<file path="src/rtl/fetch_unit.sv">
// Instruction-fetch front end: fetch PC, credit-limited imem requests, prefetch FIFO and IF/ID register.
// Optional misaligned-redirect halting is enabled by defining FETCH_MISALIGN_CHK_EN.

module fetch_unit_chk (
  input logic clk,
  input logic reset,
  input logic push,
  input logic full
);
  // credits must never let a response land in a full FIFO
  a_no_overflow: assert property (@(posedge clk) disable iff (reset) !(push && full));
endmodule

module fetch_unit #(
  parameter logic [31:0] RESET_PC   = 32'h0000_0000,
  parameter int          FIFO_DEPTH = 2
) (
  input  logic        clk,
  input  logic        reset,
  output logic        imem_req_valid,
  input  logic        imem_req_ready,
  output logic [31:0] imem_req_addr,
  input  logic        imem_rsp_valid,
  input  logic [31:0] imem_rsp_data,
  input  logic        stall,
  input  logic        redirect,
  input  logic [31:0] redirect_pc,
  output logic [31:0] if_id_pc,
  output logic [31:0] if_id_instr,
  output logic        if_id_valid,
  output logic        fetch_misalign
);
  localparam int PW = $clog2(FIFO_DEPTH);
  localparam int CW = $clog2(FIFO_DEPTH + 1);
  localparam logic [CW:0]   DEPTH_C  = (CW + 1)'(FIFO_DEPTH);
  localparam logic [CW-1:0] CNT_ZERO = CW'(0);
  localparam logic [CW-1:0] CNT_ONE  = CW'(1);
  localparam logic [PW-1:0] PTR_ZERO = PW'(0);
  localparam logic [PW-1:0] PTR_ONE  = PW'(1);
  localparam logic [31:0]   NOP      = 32'h0000_0013;

  logic [31:0]   fetch_pc_r, rsp_pc_r;
  logic [CW-1:0] out_r, drop_r, cnt_r;
  logic [CW-1:0] out_nxt_s, cnt_nxt_s;
  logic [PW-1:0] rd_ptr_r, wr_ptr_r;
  logic [31:0]   fifo_pc_r   [FIFO_DEPTH];
  logic [31:0]   fifo_data_r [FIFO_DEPTH];
  logic [31:0]   if_id_pc_r, if_id_instr_r;
  logic          if_id_valid_r;
  logic [31:0]   target_pc_s;
  logic          halted_s;
  logic          req_fire_s, rsp_take_s, rsp_live_s;
  logic          load_s, fifo_empty_s, push_s, pop_s, bypass_s;

  // redirect_pc low bits are masked; the misalign check inspects them separately
  assign target_pc_s    = redirect_pc & 32'hFFFF_FFFC;
  assign imem_req_valid = !reset && !redirect && !halted_s &&
                          (({1'b0, out_r} + {1'b0, cnt_r}) < DEPTH_C);
  assign imem_req_addr  = fetch_pc_r;

  assign req_fire_s   = imem_req_valid && imem_req_ready;
  assign rsp_take_s   = imem_rsp_valid && (out_r != CNT_ZERO);
  assign rsp_live_s   = rsp_take_s && (drop_r == CNT_ZERO) && !redirect;
  assign load_s       = !stall || !if_id_valid_r;
  assign fifo_empty_s = (cnt_r == CNT_ZERO);
  assign pop_s        = load_s && !fifo_empty_s && !redirect;
  assign bypass_s     = load_s && fifo_empty_s && rsp_live_s;
  assign push_s       = rsp_live_s && !bypass_s;

  // next outstanding-request and FIFO occupancy counts
  always_comb begin
    out_nxt_s = out_r;
    cnt_nxt_s = cnt_r;
    case ({req_fire_s, rsp_take_s})
      2'b10:   out_nxt_s = out_r + CNT_ONE;
      2'b01:   out_nxt_s = out_r - CNT_ONE;
      default: out_nxt_s = out_r;
    endcase
    case ({push_s, pop_s})
      2'b10:   cnt_nxt_s = cnt_r + CNT_ONE;
      2'b01:   cnt_nxt_s = cnt_r - CNT_ONE;
      default: cnt_nxt_s = cnt_r;
    endcase
  end

  // fetch state, prefetch FIFO and IF/ID register
  always_ff @(posedge clk) begin
    if (reset) begin
      fetch_pc_r    <= RESET_PC;
      rsp_pc_r      <= RESET_PC;
      out_r         <= CNT_ZERO;
      drop_r        <= CNT_ZERO;
      cnt_r         <= CNT_ZERO;
      rd_ptr_r      <= PTR_ZERO;
      wr_ptr_r      <= PTR_ZERO;
      if_id_pc_r    <= 32'h0000_0000;
      if_id_instr_r <= NOP;
      if_id_valid_r <= 1'b0;
      for (int i = 0; i < FIFO_DEPTH; i++) begin
        fifo_pc_r[i]   <= 32'h0000_0000;
        fifo_data_r[i] <= 32'h0000_0000;
      end
    end else begin
      out_r <= out_nxt_s;
      if (redirect) begin
        fetch_pc_r    <= target_pc_s;
        rsp_pc_r      <= target_pc_s;
        // everything still in flight after this cycle belongs to the old stream
        drop_r        <= out_r - (rsp_take_s ? CNT_ONE : CNT_ZERO);
        cnt_r         <= CNT_ZERO;
        rd_ptr_r      <= PTR_ZERO;
        wr_ptr_r      <= PTR_ZERO;
        if_id_valid_r <= 1'b0;
        if_id_instr_r <= NOP;
      end else begin
        cnt_r <= cnt_nxt_s;
        if (req_fire_s) fetch_pc_r <= fetch_pc_r + 32'd4;
        if (rsp_take_s && (drop_r != CNT_ZERO)) drop_r <= drop_r - CNT_ONE;
        if (rsp_live_s) rsp_pc_r <= rsp_pc_r + 32'd4;
        if (push_s) begin
          fifo_pc_r[wr_ptr_r]   <= rsp_pc_r;
          fifo_data_r[wr_ptr_r] <= imem_rsp_data;
          wr_ptr_r              <= wr_ptr_r + PTR_ONE;
        end
        if (pop_s) rd_ptr_r <= rd_ptr_r + PTR_ONE;
        if (load_s) begin
          if (!fifo_empty_s) begin
            if_id_pc_r    <= fifo_pc_r[rd_ptr_r];
            if_id_instr_r <= fifo_data_r[rd_ptr_r];
            if_id_valid_r <= 1'b1;
          end else if (rsp_live_s) begin
            if_id_pc_r    <= rsp_pc_r;
            if_id_instr_r <= imem_rsp_data;
            if_id_valid_r <= 1'b1;
          end else begin
            if_id_instr_r <= NOP;
            if_id_valid_r <= 1'b0;
          end
        end
      end
    end
  end

  assign if_id_pc    = if_id_pc_r;
  assign if_id_instr = if_id_instr_r;
  assign if_id_valid = if_id_valid_r;

`ifdef FETCH_MISALIGN_CHK_EN
  logic halted_r, misalign_r;

  // a misaligned redirect halts fetch until the next aligned redirect
  always_ff @(posedge clk) begin
    if (reset) begin
      halted_r   <= 1'b0;
      misalign_r <= 1'b0;
    end else if (redirect) begin
      halted_r   <= (redirect_pc[1:0] != 2'b00);
      misalign_r <= (redirect_pc[1:0] != 2'b00);
    end else begin
      misalign_r <= 1'b0;
    end
  end

  assign halted_s       = halted_r;
  assign fetch_misalign = misalign_r;
`else
  assign halted_s       = 1'b0;
  assign fetch_misalign = 1'b0;
`endif

  fetch_unit_chk u_chk (
    .clk   (clk),
    .reset (reset),
    .push  (push_s),
    .full  (cnt_r == CW'(FIFO_DEPTH))
  );
endmodule
</file>
<file path="config.mk">
export PLATFORM = asap7
export DESIGN_NAME = fetch_unit
export DESIGN_NICKNAME = d
export VERILOG_FILES = /design/src/rtl/fetch_unit.sv
export SDC_FILE = /design/constraint.sdc
export NUM_CORES = 1
export LEC_CHECK = 0
export BUFFER_PORTS_ARGS = -buffer_cell BUFx3_ASAP7_75t_R
export CAP_MARGIN = 20
export CORE_MARGIN = 3
export CORE_UTILIZATION = 55
export CORNER = BC
export CTS_CLUSTER_DIAMETER = 30
export DETAILED_ROUTE_END_ITERATION = 6
export GPL_ROUTABILITY_DRIVEN = 0
export PLACE_DENSITY = 0.77
export SYNTH_ARGS = -nofsm -noshare
export SYNTH_HDL_FRONTEND = slang
export SYNTH_HIERARCHICAL = 1
export SYNTH_MINIMUM_KEEP_SIZE = 0
export SYNTH_SLANG_ARGS = --single-unit
</file>
<file path="constraint.sdc">
# times in ps, capacitances in fF
create_clock -name clk -period 250 [get_ports clk]
set_input_delay 50 -clock clk [delete_from_list [all_inputs] [get_ports clk]]
set_output_delay 50 -clock clk [all_outputs]
set_load 10 [all_outputs]
</file>
* Word level (Yosys, flattened, before mapping)
Memories as Yosys holds them, arrays and structs flattened. A register that Yosys moved wholly into a read port is not among the register bits.
Cells that the tools add are included.
** Word-level totals
- Word-level logic and storage cells :: 95
- RAM bits :: 128
- Memories kept :: 2
- Bits in registers :: 137
- Input port bits :: 70
** Memories
- fifo_data_r :: depth 2, bits a word 32, read ports 1, clocked after Yosys merged registers in 1, wr ports 2, line 47 : logic [31:0] fifo_data_r [FIFO_DEPTH];
- fifo_pc_r :: depth 2, bits a word 32, read ports 1, clocked after Yosys merged registers in 1, wr ports 2, line 46 : logic [31:0] fifo_pc_r [FIFO_DEPTH];
** Cells by class
- Add/subtract/negate cells :: 11
- Bitwise gates (word level) :: 1
- Equal/unequal tests :: 5
- Reduce and logical (&&, ||, !) cells :: 32
- Order comparisons :: 1
- Muxes and demuxes :: 31
** Operators by type and width (count)
- two-way mux 32 bit :: 10
- adder 32 x 3 -> 32 bit, second input constant :: 2
- OR reduction 32 bit :: 2
- two-way mux 1 bit :: 17
- nonzero test 2 bit :: 7
- logical AND 1 bit :: 12
- case mux 2 bit (2 select lines) :: 2
- zero test 1 bit :: 6
- subtractor 2 x 1 -> 2 bit, second input constant :: 3
- adder 2 x 1 -> 2 bit, second input constant :: 2
- equality test 2 x 1 -> 1 bit, second input constant :: 2
- equality test 2 bit, second input constant :: 2
- zero test 2 bit :: 2
- two-way mux 2 bit :: 2
- adder 2 x 2 -> 3 bit :: 1
- less-than comparator 3 x 2 -> 1 bit, second input constant :: 1
- AND reduction 3 bit :: 1
- adder 1 bit, second input constant :: 2
- != test 2 bit, second input constant :: 1
- OR reduction 2 bit :: 1
- subtractor 2 x 1 -> 2 bit :: 1
- logical OR 1 bit :: 1
- inverter 1 bit :: 1

* Longest topological paths before layout
Gate-level depths: netlist of the first run.
- Depth after elaboration :: 13
- Gate-level depth with buffers :: 9
- Depth with buffers taken out :: 5

* Worst setup path before layout of the first run
Ideal clock, no wire load.
- Path type :: input port to flip-flop
- Start point :: input port imem_rsp_valid
- End point :: register if_id_instr_r[21], in the netlist if_id_instr[21]
- Cell stages on the path :: 9
- Arrival :: 226.4 ps
- Path buffers :: 4
- Setup slack :: 8.3 ps
- Required time :: 234.7 ps
- Setup time :: 15.3 ps
- Path through :: BUFx2 AND2x2 AND4x1 BUFx2 AND2x2 BUFx2 BUFx2 AO221x1 OA211x2
** Between the ends
- Cells in the longest elaborated chain, start to end :: 5
** RTL lines
- start: declaration :: line 23 : input logic imem_rsp_valid,
- logical AND 1 bit :: line 62 : assign rsp_take_s = imem_rsp_valid && (out_r != CNT_ZERO);
- logical AND 1 bit (2 in series) :: line 63 : assign rsp_live_s = rsp_take_s && (drop_r == CNT_ZERO) && !redirect;
- two-way mux 32 bit :: line 131 : end else if (rsp_live_s) begin
- two-way mux 32 bit :: line 127 : if (!fifo_empty_s) begin
- end signal: assignment :: line 129 : if_id_instr_r <= fifo_data_r[rd_ptr_r];
- end signal: assignment :: line 133 : if_id_instr_r <= imem_rsp_data;
- end: declaration :: line 48 : logic [31:0] if_id_pc_r, if_id_instr_r;
Every way passes these cells.
A chain may end at the register's enable or synchronous reset.

* Worst setup path after layout of the first run
- Start point :: register cnt_r[0]
- End point :: output port imem_req_valid
** Between the ends
- Cells in the longest elaborated chain, start to end :: 3
** RTL lines
- start: declaration :: line 43 : logic [CW-1:0] out_r, drop_r, cnt_r;
- start signal: assignment :: line 116 : cnt_r <= cnt_nxt_s;
- adder 2 x 2 -> 3 bit :: line 58 : (({1'b0, out_r} + {1'b0, cnt_r}) < DEPTH_C);
- less-than comparator 3 x 2 -> 1 bit :: line 58
- logical AND 1 bit :: line 57 : assign imem_req_valid = !reset && !redirect && !halted_s &&
- end: declaration :: line 20 : output logic imem_req_valid,
Every way passes these cells.

==> impl_metrics.json, run 1 <==
{
  "synth-seq-cells": 256,
  "insertedDiodeCount": 0,
  "dp_cells": 1608,
  "yosysUniqueCellTypes": 37,
  "synth.top_cell.area_share": 0.402,
  "rsz0062_at_grt": "no",
  "synth.avg_cell_area_um2": 0.134,
  "grt_pass1_vias": 12600,
  "start_util": 0.560,
  "critPathKind": "reg -> out",
  "tightest_slew_ps": 154,
  "hold_path.class": "in -> reg",
  "viasPerCell": 8.07,
  "timing.final.crit_share": 0.969,
  "vias": 14300,
  "fmax_mhz": 4130,
  "yosysTopAreaCell": "DFFHQNx1",
  "final_layout_size_suffix_gt1_frac": 0.406,
  "fin_cells": 1771,
  "yosys_warnings": 32,
  "power.leakage_nw": 142,
  "yosys-top-cells-area": "DFFHQNx1 40%, OA21x2 6.1%, BUFx2 5.1%",
  "crit_path_max_fanout": 18,
  "power.density_mw_per_mm2": 15600,
  "nFillCells": 1609,
  "port-buffer-count": 161,
  "rows": 67,
  "cts_max_level": 1,
  "min_period_ps": 242,
  "synth_async_sr_flop_share": 0,
  "syn2layout_area_growth_pct": 16.5,
  "track_usage": 0.0866,
  "syn_area_um2": 186,
  "cts_buffers": 29,
  "routed_wirelength_mm": 4.53,
  "critPathLaunchType": "flop",
  "cts.clk_slew.worst_paths_ps": 13,
  "power_mw": 3.37,
  "die_h_um": 24.4,
  "cts_root_buf": "BUFx4",
  "maxCapViolCount": 0,
  "hold_viol": 0,
  "drt_iter0_markers": 449,
  "ant_nets": 0,
  "final-seq-area_um2": 74.7,
  "die-area_um2": 595,
  "clock_latency_ps": 76,
  "slew_violations": 0,
  "relSlewSlack": 0.519,
  "fin_skew_ps": 6.24,
  "hpwl_mm": 3.09,
  "pin_count": 169,
  "yosys_most_used_dff": "DFFHQNx1",
  "drc_errors": 0,
  "multi_input_area_um2": 93.7,
  "cts_tree": "done",
  "setup_viol": 0,
  "grt_max_degree": 63,
  "synthCells": 1387,
  "end_kind": "output port",
  "fin_nets": 1684,
  "holdWs_ps": 3.13,
  "post_drt_wl_per_cell_um": 2.56,
  "grt_first_pass_wirelength_mm": 6.81,
  "numClockSinks": 256,
  "die_w_um": 24.4,
  "worstPathArrival_ps": 192,
  "overflow": 0,
  "ir_drop_v": 0.00585,
  "core-area_um2": 332,
  "required_ps": 200,
  "yosysSeqAreaShare": 0.402,
  "design_area_um2": 217,
  "first_pass_iters": 4,
  "placed_area_um2": 200,
  "status": "finished clean",
  "clockBufferDepth": 3
}
power by group:
group	switching [mW]	internal (mW)	leakage, nW
Sequential	0.0304	1.57	42.0
Clock	0.571	0.835	7.20
Combinational	0.206	0.153	93.1
state kept, by name (all words and copies together), names as in the netlist, named ones only:
name and cells:
out_r 2, wr_ptr_r 1, rsp_pc_r 30, if_id_pc 30, cnt_r 2, fifo_pc_r 60, imem_req_addr 30, if_id_instr 32
rd_ptr_r 1, fifo_data_r 64, drop_r 2, if_id_valid 1
through the flow:
| step | worst slack, ps | setup TNS (ps) | util |
|---|---|---|---|
| finish | 7.84 | 0 | 0.652 |
| CTS | -0.973 | -0.973 | 0.646 |
| floorplan | 8.32 | 0 | - |
| global route | 0.840 | 0 | 0.652 |
| global placement | 11.2 | 0 | 0.602 |
| detailed placement | 11.8 | 0 | 0.602 |
area by class of cell:
type / instances / area share
multi-input combinational: 835 / 0.432
sequential: 256 / 0.345
timing repair buffer: 338 / 0.135
clock buffer: 51 / 0.0378
inverter: 149 / 0.0301
tap: 134 / 0.0180
clock inverter: 3 / 0.00101
tie: 5 / 0.00101
cell usage after synthesis (2+ instances only):
cell type and n:
AND3x1 13, AO22x1 38, OA21x2 112, OR5x1 8
OAI21x1 75, BUFx6f 3, AO21x1 52, OR3x1 37
NOR3x1 5, NAND2x1 43, XNOR2x2 2, OAI22x1 30
AND2x2 54, AO31x2 3, BUFx2 130, OR2x2 18
NAND3x1 3, INVx1 149, XOR2x2 2, AO32x1 34
BUFx3 12, AND4x1 2, OR4x1 31, OA211x2 76
AO221x1 63, AOI21x1 40, AOI211x1 33, NOR2x1 55
DFFHQNx1 256
layer usage:
layer | vias to the layer above | GRT usage | wire (µm)
M5 | 2 | 0.0210 | 196
M2 | 7717 | 0.196 | 1600
M3 | 1009 | 0.176 | 2190
M4 | 145 | 0.0262 | 541
M1 | 5426 | - | -
M7 | - | 0 | 0
M6 | 0 | 0 | 3
what timing repair did:
action | in CTS | in global routing
setup endpoints to repair | 1 | 1
pin swaps | 1 | 1
hold buffers | 74 | 28
setup buffers | 3 | 3
cloned | 1 | 1
endpoints found under the hold margin | 76 | 32
gates resized for setup | 4 | 1
final timing paths:
kind | slack, ps | start | depth (start not counted) | end
worst max register to register | 10 | cnt_r[1]$_SDFFE_PP0P_ | 7 | fifo_pc_r[1][26]$_SDFFCE_PN0P_
worst max-delay path | 8 | cnt_r[0]$_SDFFE_PP0P_ | 3 | imem_req_valid
worst min-delay path | 3 | redirect_pc[19] | 4 | imem_req_addr[19]$_SDFFE_PP0P_
worst min register to register | 35 | fifo_pc_r[0][25]$_SDFFCE_PN0P_ | 1 | fifo_pc_r[0][25]$_SDFFCE_PN0P_
kinds of logic (layout without fill, tap and decap cells):
family,Yosys count,count (layout),share of synthesized area
other,1,5,0.000235
AO/OA/AOI/OAI,559,559,0.365
AND/OR/NAND/NOR,272,272,0.135
flip-flops,256,256,0.402
buffers and inverters,295,541,0.0947
XOR/XNOR,4,4,0.00345
layout by cell type (no fill, tap or decap), drive strengths merged, types with 8 or more instances in the layout:
cell type / n
OR2: 19
AO32: 34
OAI21: 75
NAND2: 43
OAI22: 30
OA211: 76
DFFHQN: 256
NOR2: 55
OA21: 112
AND2: 54
AND3: 13
OR3: 37
BUF: 389
AO221: 63
OR4: 32
AO21: 52
INV: 152
AOI211: 33
AO22: 38
AOI21: 40
OR5: 8
worst max-delay path, cell delays in order, from the launching register on:
cell and delay [ps]:
DFFHQNx1 45, BUFx10 25, OA211x2 26, BUFx6f 17
(Power assumes the default switching activity.)
==> run 2, diff against run 1 <==
--- a/config.mk
+++ b/config.mk
@@ -19,3 +19,4 @@
 export SYNTH_HIERARCHICAL = 1
 export SYNTH_MINIMUM_KEEP_SIZE = 0
 export SYNTH_SLANG_ARGS = --single-unit
+export TNS_END_PERCENT = 50
==> constraint.sdc (replaced) <==
# times in ps, capacitances in fF
create_clock -name clk -period 250 [get_ports clk]
set_input_delay 25 -clock clk [delete_from_list [all_inputs] [get_ports clk]]
set_output_delay 25 -clock clk [all_outputs]
set_load 10 [all_outputs]
==> run 2 against run 1 <==
  * Critical path depth is 5 higher
  * First-iteration DRC count is 1.6% lower
  * Global-route usage is 0.56 points higher
  * Worst setup slack worse by 3.6 ps
  * Sequential cell count stayed put
  * Via count is 5.8% higher
  * Maximum frequency is 1.5% lower
  * Sequential power hardly changed
  * Critical path type is now reg -> reg
==> impl_metrics.json, run 2 (synthesis gave the netlist of run 1 again) <==
{
  "tightest_slew_ps": 175,
  "status": "finished clean",
  "first_pass_iters": 5,
  "final_common_cell": "BUFx2",
  "place_ws_ps": 19.9,
  "nFillCells": 1510,
  "core-area_um2": 332,
  "drc_errors": 0,
  "slowest_stage": "DFFHQNx1",
  "relSlewSlack": 0.452,
  "rows": 67,
  "power.leakage_nw": 148,
  "fin_skew_ps": 5.73,
  "track_usage": 0.0922,
  "setup_viol": 0,
  "crit_path_cell_trace": "NAND2x1, OR4x1, BUFx3, NOR2x1, AND3x1, BUFx4f, AO22x1, BUFx2",
  "syn2layout_area_growth_pct": 22.3,
  "hpwl_mm": 3.08,
  "cp_slowest_stage_delay_ps": 46,
  "grt_first_pass_wirelength_mm": 7.28,
  "final_layout_size_suffix_gt1_frac": 0.458,
  "cts_tree": "done",
  "fin_nets": 1842,
  "final-seq-area_um2": 74.7,
  "power.density_mw_per_mm2": 14900,
  "maxCapViolCount": 0,
  "drt_iter0_markers": 442,
  "setup-tns-final_ps": 0,
  "clock_latency_ps": 76,
  "required_ps": 316,
  "slew_violations": 0,
  "largest_reg_flops": 64,
  "final_cell_mix": "279 x BUFx2, 255 x DFFHQNx1, 211 x BUFx3, 149 x INVx1, 112 x OA21x2",
  "multi_input_area_um2": 93.6,
  "ant_nets": 0,
  "die_h_um": 24.4,
  "vias": 15100,
  "routed_wirelength_mm": 4.71,
  "start_util": 0.560,
  "pin_count": 169,
  "end_kind": "flop",
  "port-buffer-count": 161,
  "rrSetupSlack_ps": 4,
  "numClockSinks": 256,
  "die_w_um": 24.4,
  "die-area_um2": 595,
  "cts_max_level": 1,
  "cts_buffers": 30,
  "crit_path_max_fanout": 32,
  "critPathLaunchType": "flop",
  "ir_drop_v": 0.00577,
  "fin_ws_ps": 4.19,
  "insertedDiodeCount": 0,
  "fmax_mhz": 4070,
  "critical_path.top_delay_family": "simple AND/OR/NAND/NOR gates",
  "cts.clk_slew.worst_paths_ps": 12,
  "hold_viol": 0,
  "grt_pass1_vias": 13800,
  "cts_root_buf": "BUFx4",
  "timing.final.crit_share": 0.983,
  "post_drt_wl_per_cell_um": 2.44,
  "overflow": 0,
  "min_period_ps": 246,
  "worstPathArrival_ps": 311,
  "viasPerCell": 7.85,
  "hold_path.class": "in -> reg",
  "clockBufferDepth": 3,
  "grt_max_degree": 70,
  "rsz0062_at_grt": "no",
  "top_register": "fifo_data_r",
  "cp.buffers_inverters": 3,
  "critPathKind": "reg -> reg"
}
[run 2: timing repair]
| item | in CTS | in global routing |
|---|---|---|
| setup buffers | 0 | 1 |
| hold buffers | 261 | 9 |
| hold endpoints to repair | 161 | 9 |
| gates resized for setup | 0 | 1 |
| setup endpoints to repair | 0 | 14 |
[run 2: where the power goes]
| group | switching, mW | internal (mW) | leakage (nW) |
|---|---|---|---|
| clock network | 0.569 | 0.811 | 6.91 |
| logic | 0.219 | 0.188 | 98.9 |
| registers | 0.0305 | 1.57 | 42.0 |
[run 2: worst paths after layout]
kind,from,to,depth (start not counted)
setup / recovery,drop_r[0]$_SDFFE_PP0P_,fifo_data_r[0][8]$_SDFFCE_PN0P_,8
hold / removal,reset,if_id_pc[11]$_SDFFE_PP0P_,3
setup reg to reg,drop_r[0]$_SDFFE_PP0P_,fifo_data_r[0][8]$_SDFFCE_PN0P_,8
hold reg to reg,fifo_pc_r[0][12]$_SDFFCE_PN0P_,fifo_pc_r[0][12]$_SDFFCE_PN0P_,1
[run 2: layout make-up]
cell class	instances	area share
Clock buffer	54	0.0361
Tap cell	134	0.0172
Sequential cell	256	0.329
Timing Repair Buffer	495	0.177
Inverter	149	0.0287
Multi-Input combinational cell	835	0.412
Tie cell	5	0.000962
[run 2: metal layers]
layer  vias to the layer above  GRT usage  routed length, µm
M4                         165     0.0274                585
M3                        1111      0.191               2290
M5                           0     0.0226                205
M6                           0          0                  0
M1                        5741          -                  -
M2                        8114      0.204               1620
M7                           -          0                  0
[run 2: worst reg2reg max path, delay by kind of cell (launching register included)]
kind,cells,stage delay (ps)
flops,1,46
compound gates,1,37
buf+inv,3,61
simple gates,4,92
[run 2: through the flow]
step	std cells	hold WS, ps	utilization	area (µm²)	power (mW)
after floorplan	1391	27.2	-	186	1.89
after CTS	1918	0.202	0.682	227	3.39
final	1928	1.04	0.684	227	3.39
after detailed placement	1603	35.0	0.600	199	1.97
after global routing	1928	0.0484	0.684	227	3.46
after global placement	1603	34.7	0.600	199	1.97
==> run 3, diff against run 2 <==
--- a/config.mk
+++ b/config.mk
@@ -8,12 +8,11 @@
 export BUFFER_PORTS_ARGS = -buffer_cell BUFx3_ASAP7_75t_R
 export CAP_MARGIN = 20
 export CORE_MARGIN = 3
-export CORE_UTILIZATION = 55
+export CORE_UTILIZATION = 40
 export CORNER = BC
 export CTS_CLUSTER_DIAMETER = 30
 export DETAILED_ROUTE_END_ITERATION = 6
 export GPL_ROUTABILITY_DRIVEN = 0
-export PLACE_DENSITY = 0.77
 export SYNTH_ARGS = -nofsm -noshare
 export SYNTH_HDL_FRONTEND = slang
 export SYNTH_HIERARCHICAL = 1
==> run 3 against run 2 <==
  * Register-to-register slack better by 8 ps
  * Clock-buffer cell count down 32
  * Power down 4.4%
  * Design area down 2.8%
  * Maximum frequency up 0.89%
  * Sequential power about the same
  * Core utilization down 20 points
  * Die area up 28%
  * Via count down 6.1%
  * Critical endpoint is now imem_req_valid
  * Highest routed layer unchanged
==> impl_metrics.json, run 3 (synthesis gave the netlist of run 1 again) <==
{
  "status": "finished clean",
  "top_register": "fifo_data_r",
  "cts.clk_slew.worst_paths_ps": 17,
  "dp_cells": 1627,
  "fin_ws_ps": 6.35,
  "wl_m4_um": 377,
  "placed_area_um2": 200,
  "critPathLaunchType": "flop",
  "timing.final.crit_share": 0.975,
  "final_cell_mix": "255 x DFFHQNx1, 214 x BUFx3, 199 x BUFx2, 149 x INVx1, 112 x OA21x2",
  "die_h_um": 27.6,
  "rrSetupSlack_ps": 12,
  "crit_path_max_fanout": 35,
  "insertedDiodeCount": 0,
  "core-area_um2": 453,
  "end_kind": "output port",
  "clock_latency_ps": 66,
  "final_layout_size_suffix_gt1_frac": 0.426,
  "worstPathArrival_ps": 219,
  "slew_violations": 0,
  "cts_setup_buffers": 0,
  "wl_m3_mm": 2.34,
  "track_usage": 0.0724,
  "die-area_um2": 759,
  "fin_skew_ps": 6.62,
  "post_drt_wl_per_cell_um": 2.59,
  "hold_viol": 0,
  "cts_buffers": 15,
  "power.density_mw_per_mm2": 14700,
  "grt_max_degree": 83,
  "power.leakage_nw": 144,
  "cts_tree": "done",
  "fin_cells": 1849,
  "wl_m2_mm": 1.85,
  "ir_drop_v": 0.0135,
  "die_w_um": 27.6,
  "required_ps": 225,
  "fin_nets": 1755,
  "critPathKind": "reg -> out",
  "rows": 78,
  "setup_viol": 0,
  "first_pass_iters": 4,
  "largest_reg_flops": 64,
  "place_ws_ps": 23.0,
  "drc_errors": 0,
  "setup-tns-final_ps": 0,
  "cts_root_buf": "BUFx8",
  "fmax_mhz": 4100,
  "final_common_cell": "DFFHQNx1",
  "grt_first_pass_wirelength_mm": 7.23,
  "overflow": 0,
  "hpwl_mm": 3.25,
  "design_area_um2": 221,
  "min_period_ps": 244,
  "cts_max_level": 1,
  "start_util": 0.411,
  "port-buffer-count": 161,
  "maxCapViolCount": 0,
  "routed_wirelength_mm": 4.79,
  "ant_nets": 0,
  "clockBufferDepth": 3,
  "drt_iter0_markers": 361,
  "viasPerCell": 7.69,
  "pin_count": 169,
  "grt_pass1_vias": 13100,
  "relSlewSlack": 0.464,
  "tightest_slew_ps": 171,
  "numClockSinks": 256,
  "rsz0062_at_grt": "no",
  "syn2layout_area_growth_pct": 18.8,
  "nFillCells": 2239,
  "vias": 14200,
  "hold_path.class": "in -> reg"
}
==> run 3: final timing paths <==
path | depth (start not counted) | start | to
setup / recovery | 4 | cnt_r[1]$_SDFFE_PP0P_ | imem_req_valid
hold / removal | 5 | redirect_pc[30] | rsp_pc_r[30]$_SDFFE_PP0P_
setup reg to reg | 6 | cnt_r[0]$_SDFFE_PP0P_ | if_id_instr[1]$_SDFFE_PP1P_
hold reg to reg | 1 | fifo_pc_r[0][20]$_SDFFCE_PN0P_ | fifo_pc_r[0][20]$_SDFFCE_PN0P_
==> run 3: final cells by class <==
cell class | instances | area, µm² | share of cell area
clock buffers | 22 | 5.98 | 0.0271
clock inverters | 3 | 0.569 | 0.00257
inverters | 149 | 6.52 | 0.0295
multi-input cells | 835 | 93.6 | 0.424
flip-flops and latches | 256 | 74.7 | 0.338
well taps | 156 | 4.55 | 0.0206
tie cells | 5 | 0.219 | 0.000990
repair buffers | 423 | 34.8 | 0.158
==> run 3: critical path, cell delays in order (launching register included) <==
cell,delay (ps)
DFFHQNx1,40
BUFx4f,28
AND2x2,30
OA211x2,29
BUFx3,21
==> run 3: power breakdown <==
part           internal [mW]  switching [mW]
clock                  0.684           0.578
sequential              1.57          0.0304
combinational          0.168           0.212
==> run 3: stage by stage <==
stage	power (mW)	hold slack [ps]	util
after floorplan	1.89	27.2	-
after global placement	1.98	34.7	0.442
after detailed placement	1.98	34.9	0.442
after CTS	3.26	0.248	0.488
after global routing	3.31	0.706	0.488
final	3.24	3.31	0.488
==> run 3: routing by layer <==
metal	share of wire	GRT usage
M7	0	0
M2	0.39	0.160
M5	0.046	0.0201
M4	0.079	0.0207
M6	0	0
M3	0.49	0.150
==> run 3: repair_timing <==
| item | 4_1_cts | 5_1_grt |
|---|---|---|
| hold endpoints to repair | 159 | 1 |
| setup endpoints to repair | 1 | 0 |
| hold buffers | 196 | 1 |
| resized for setup | 2 | 0 |
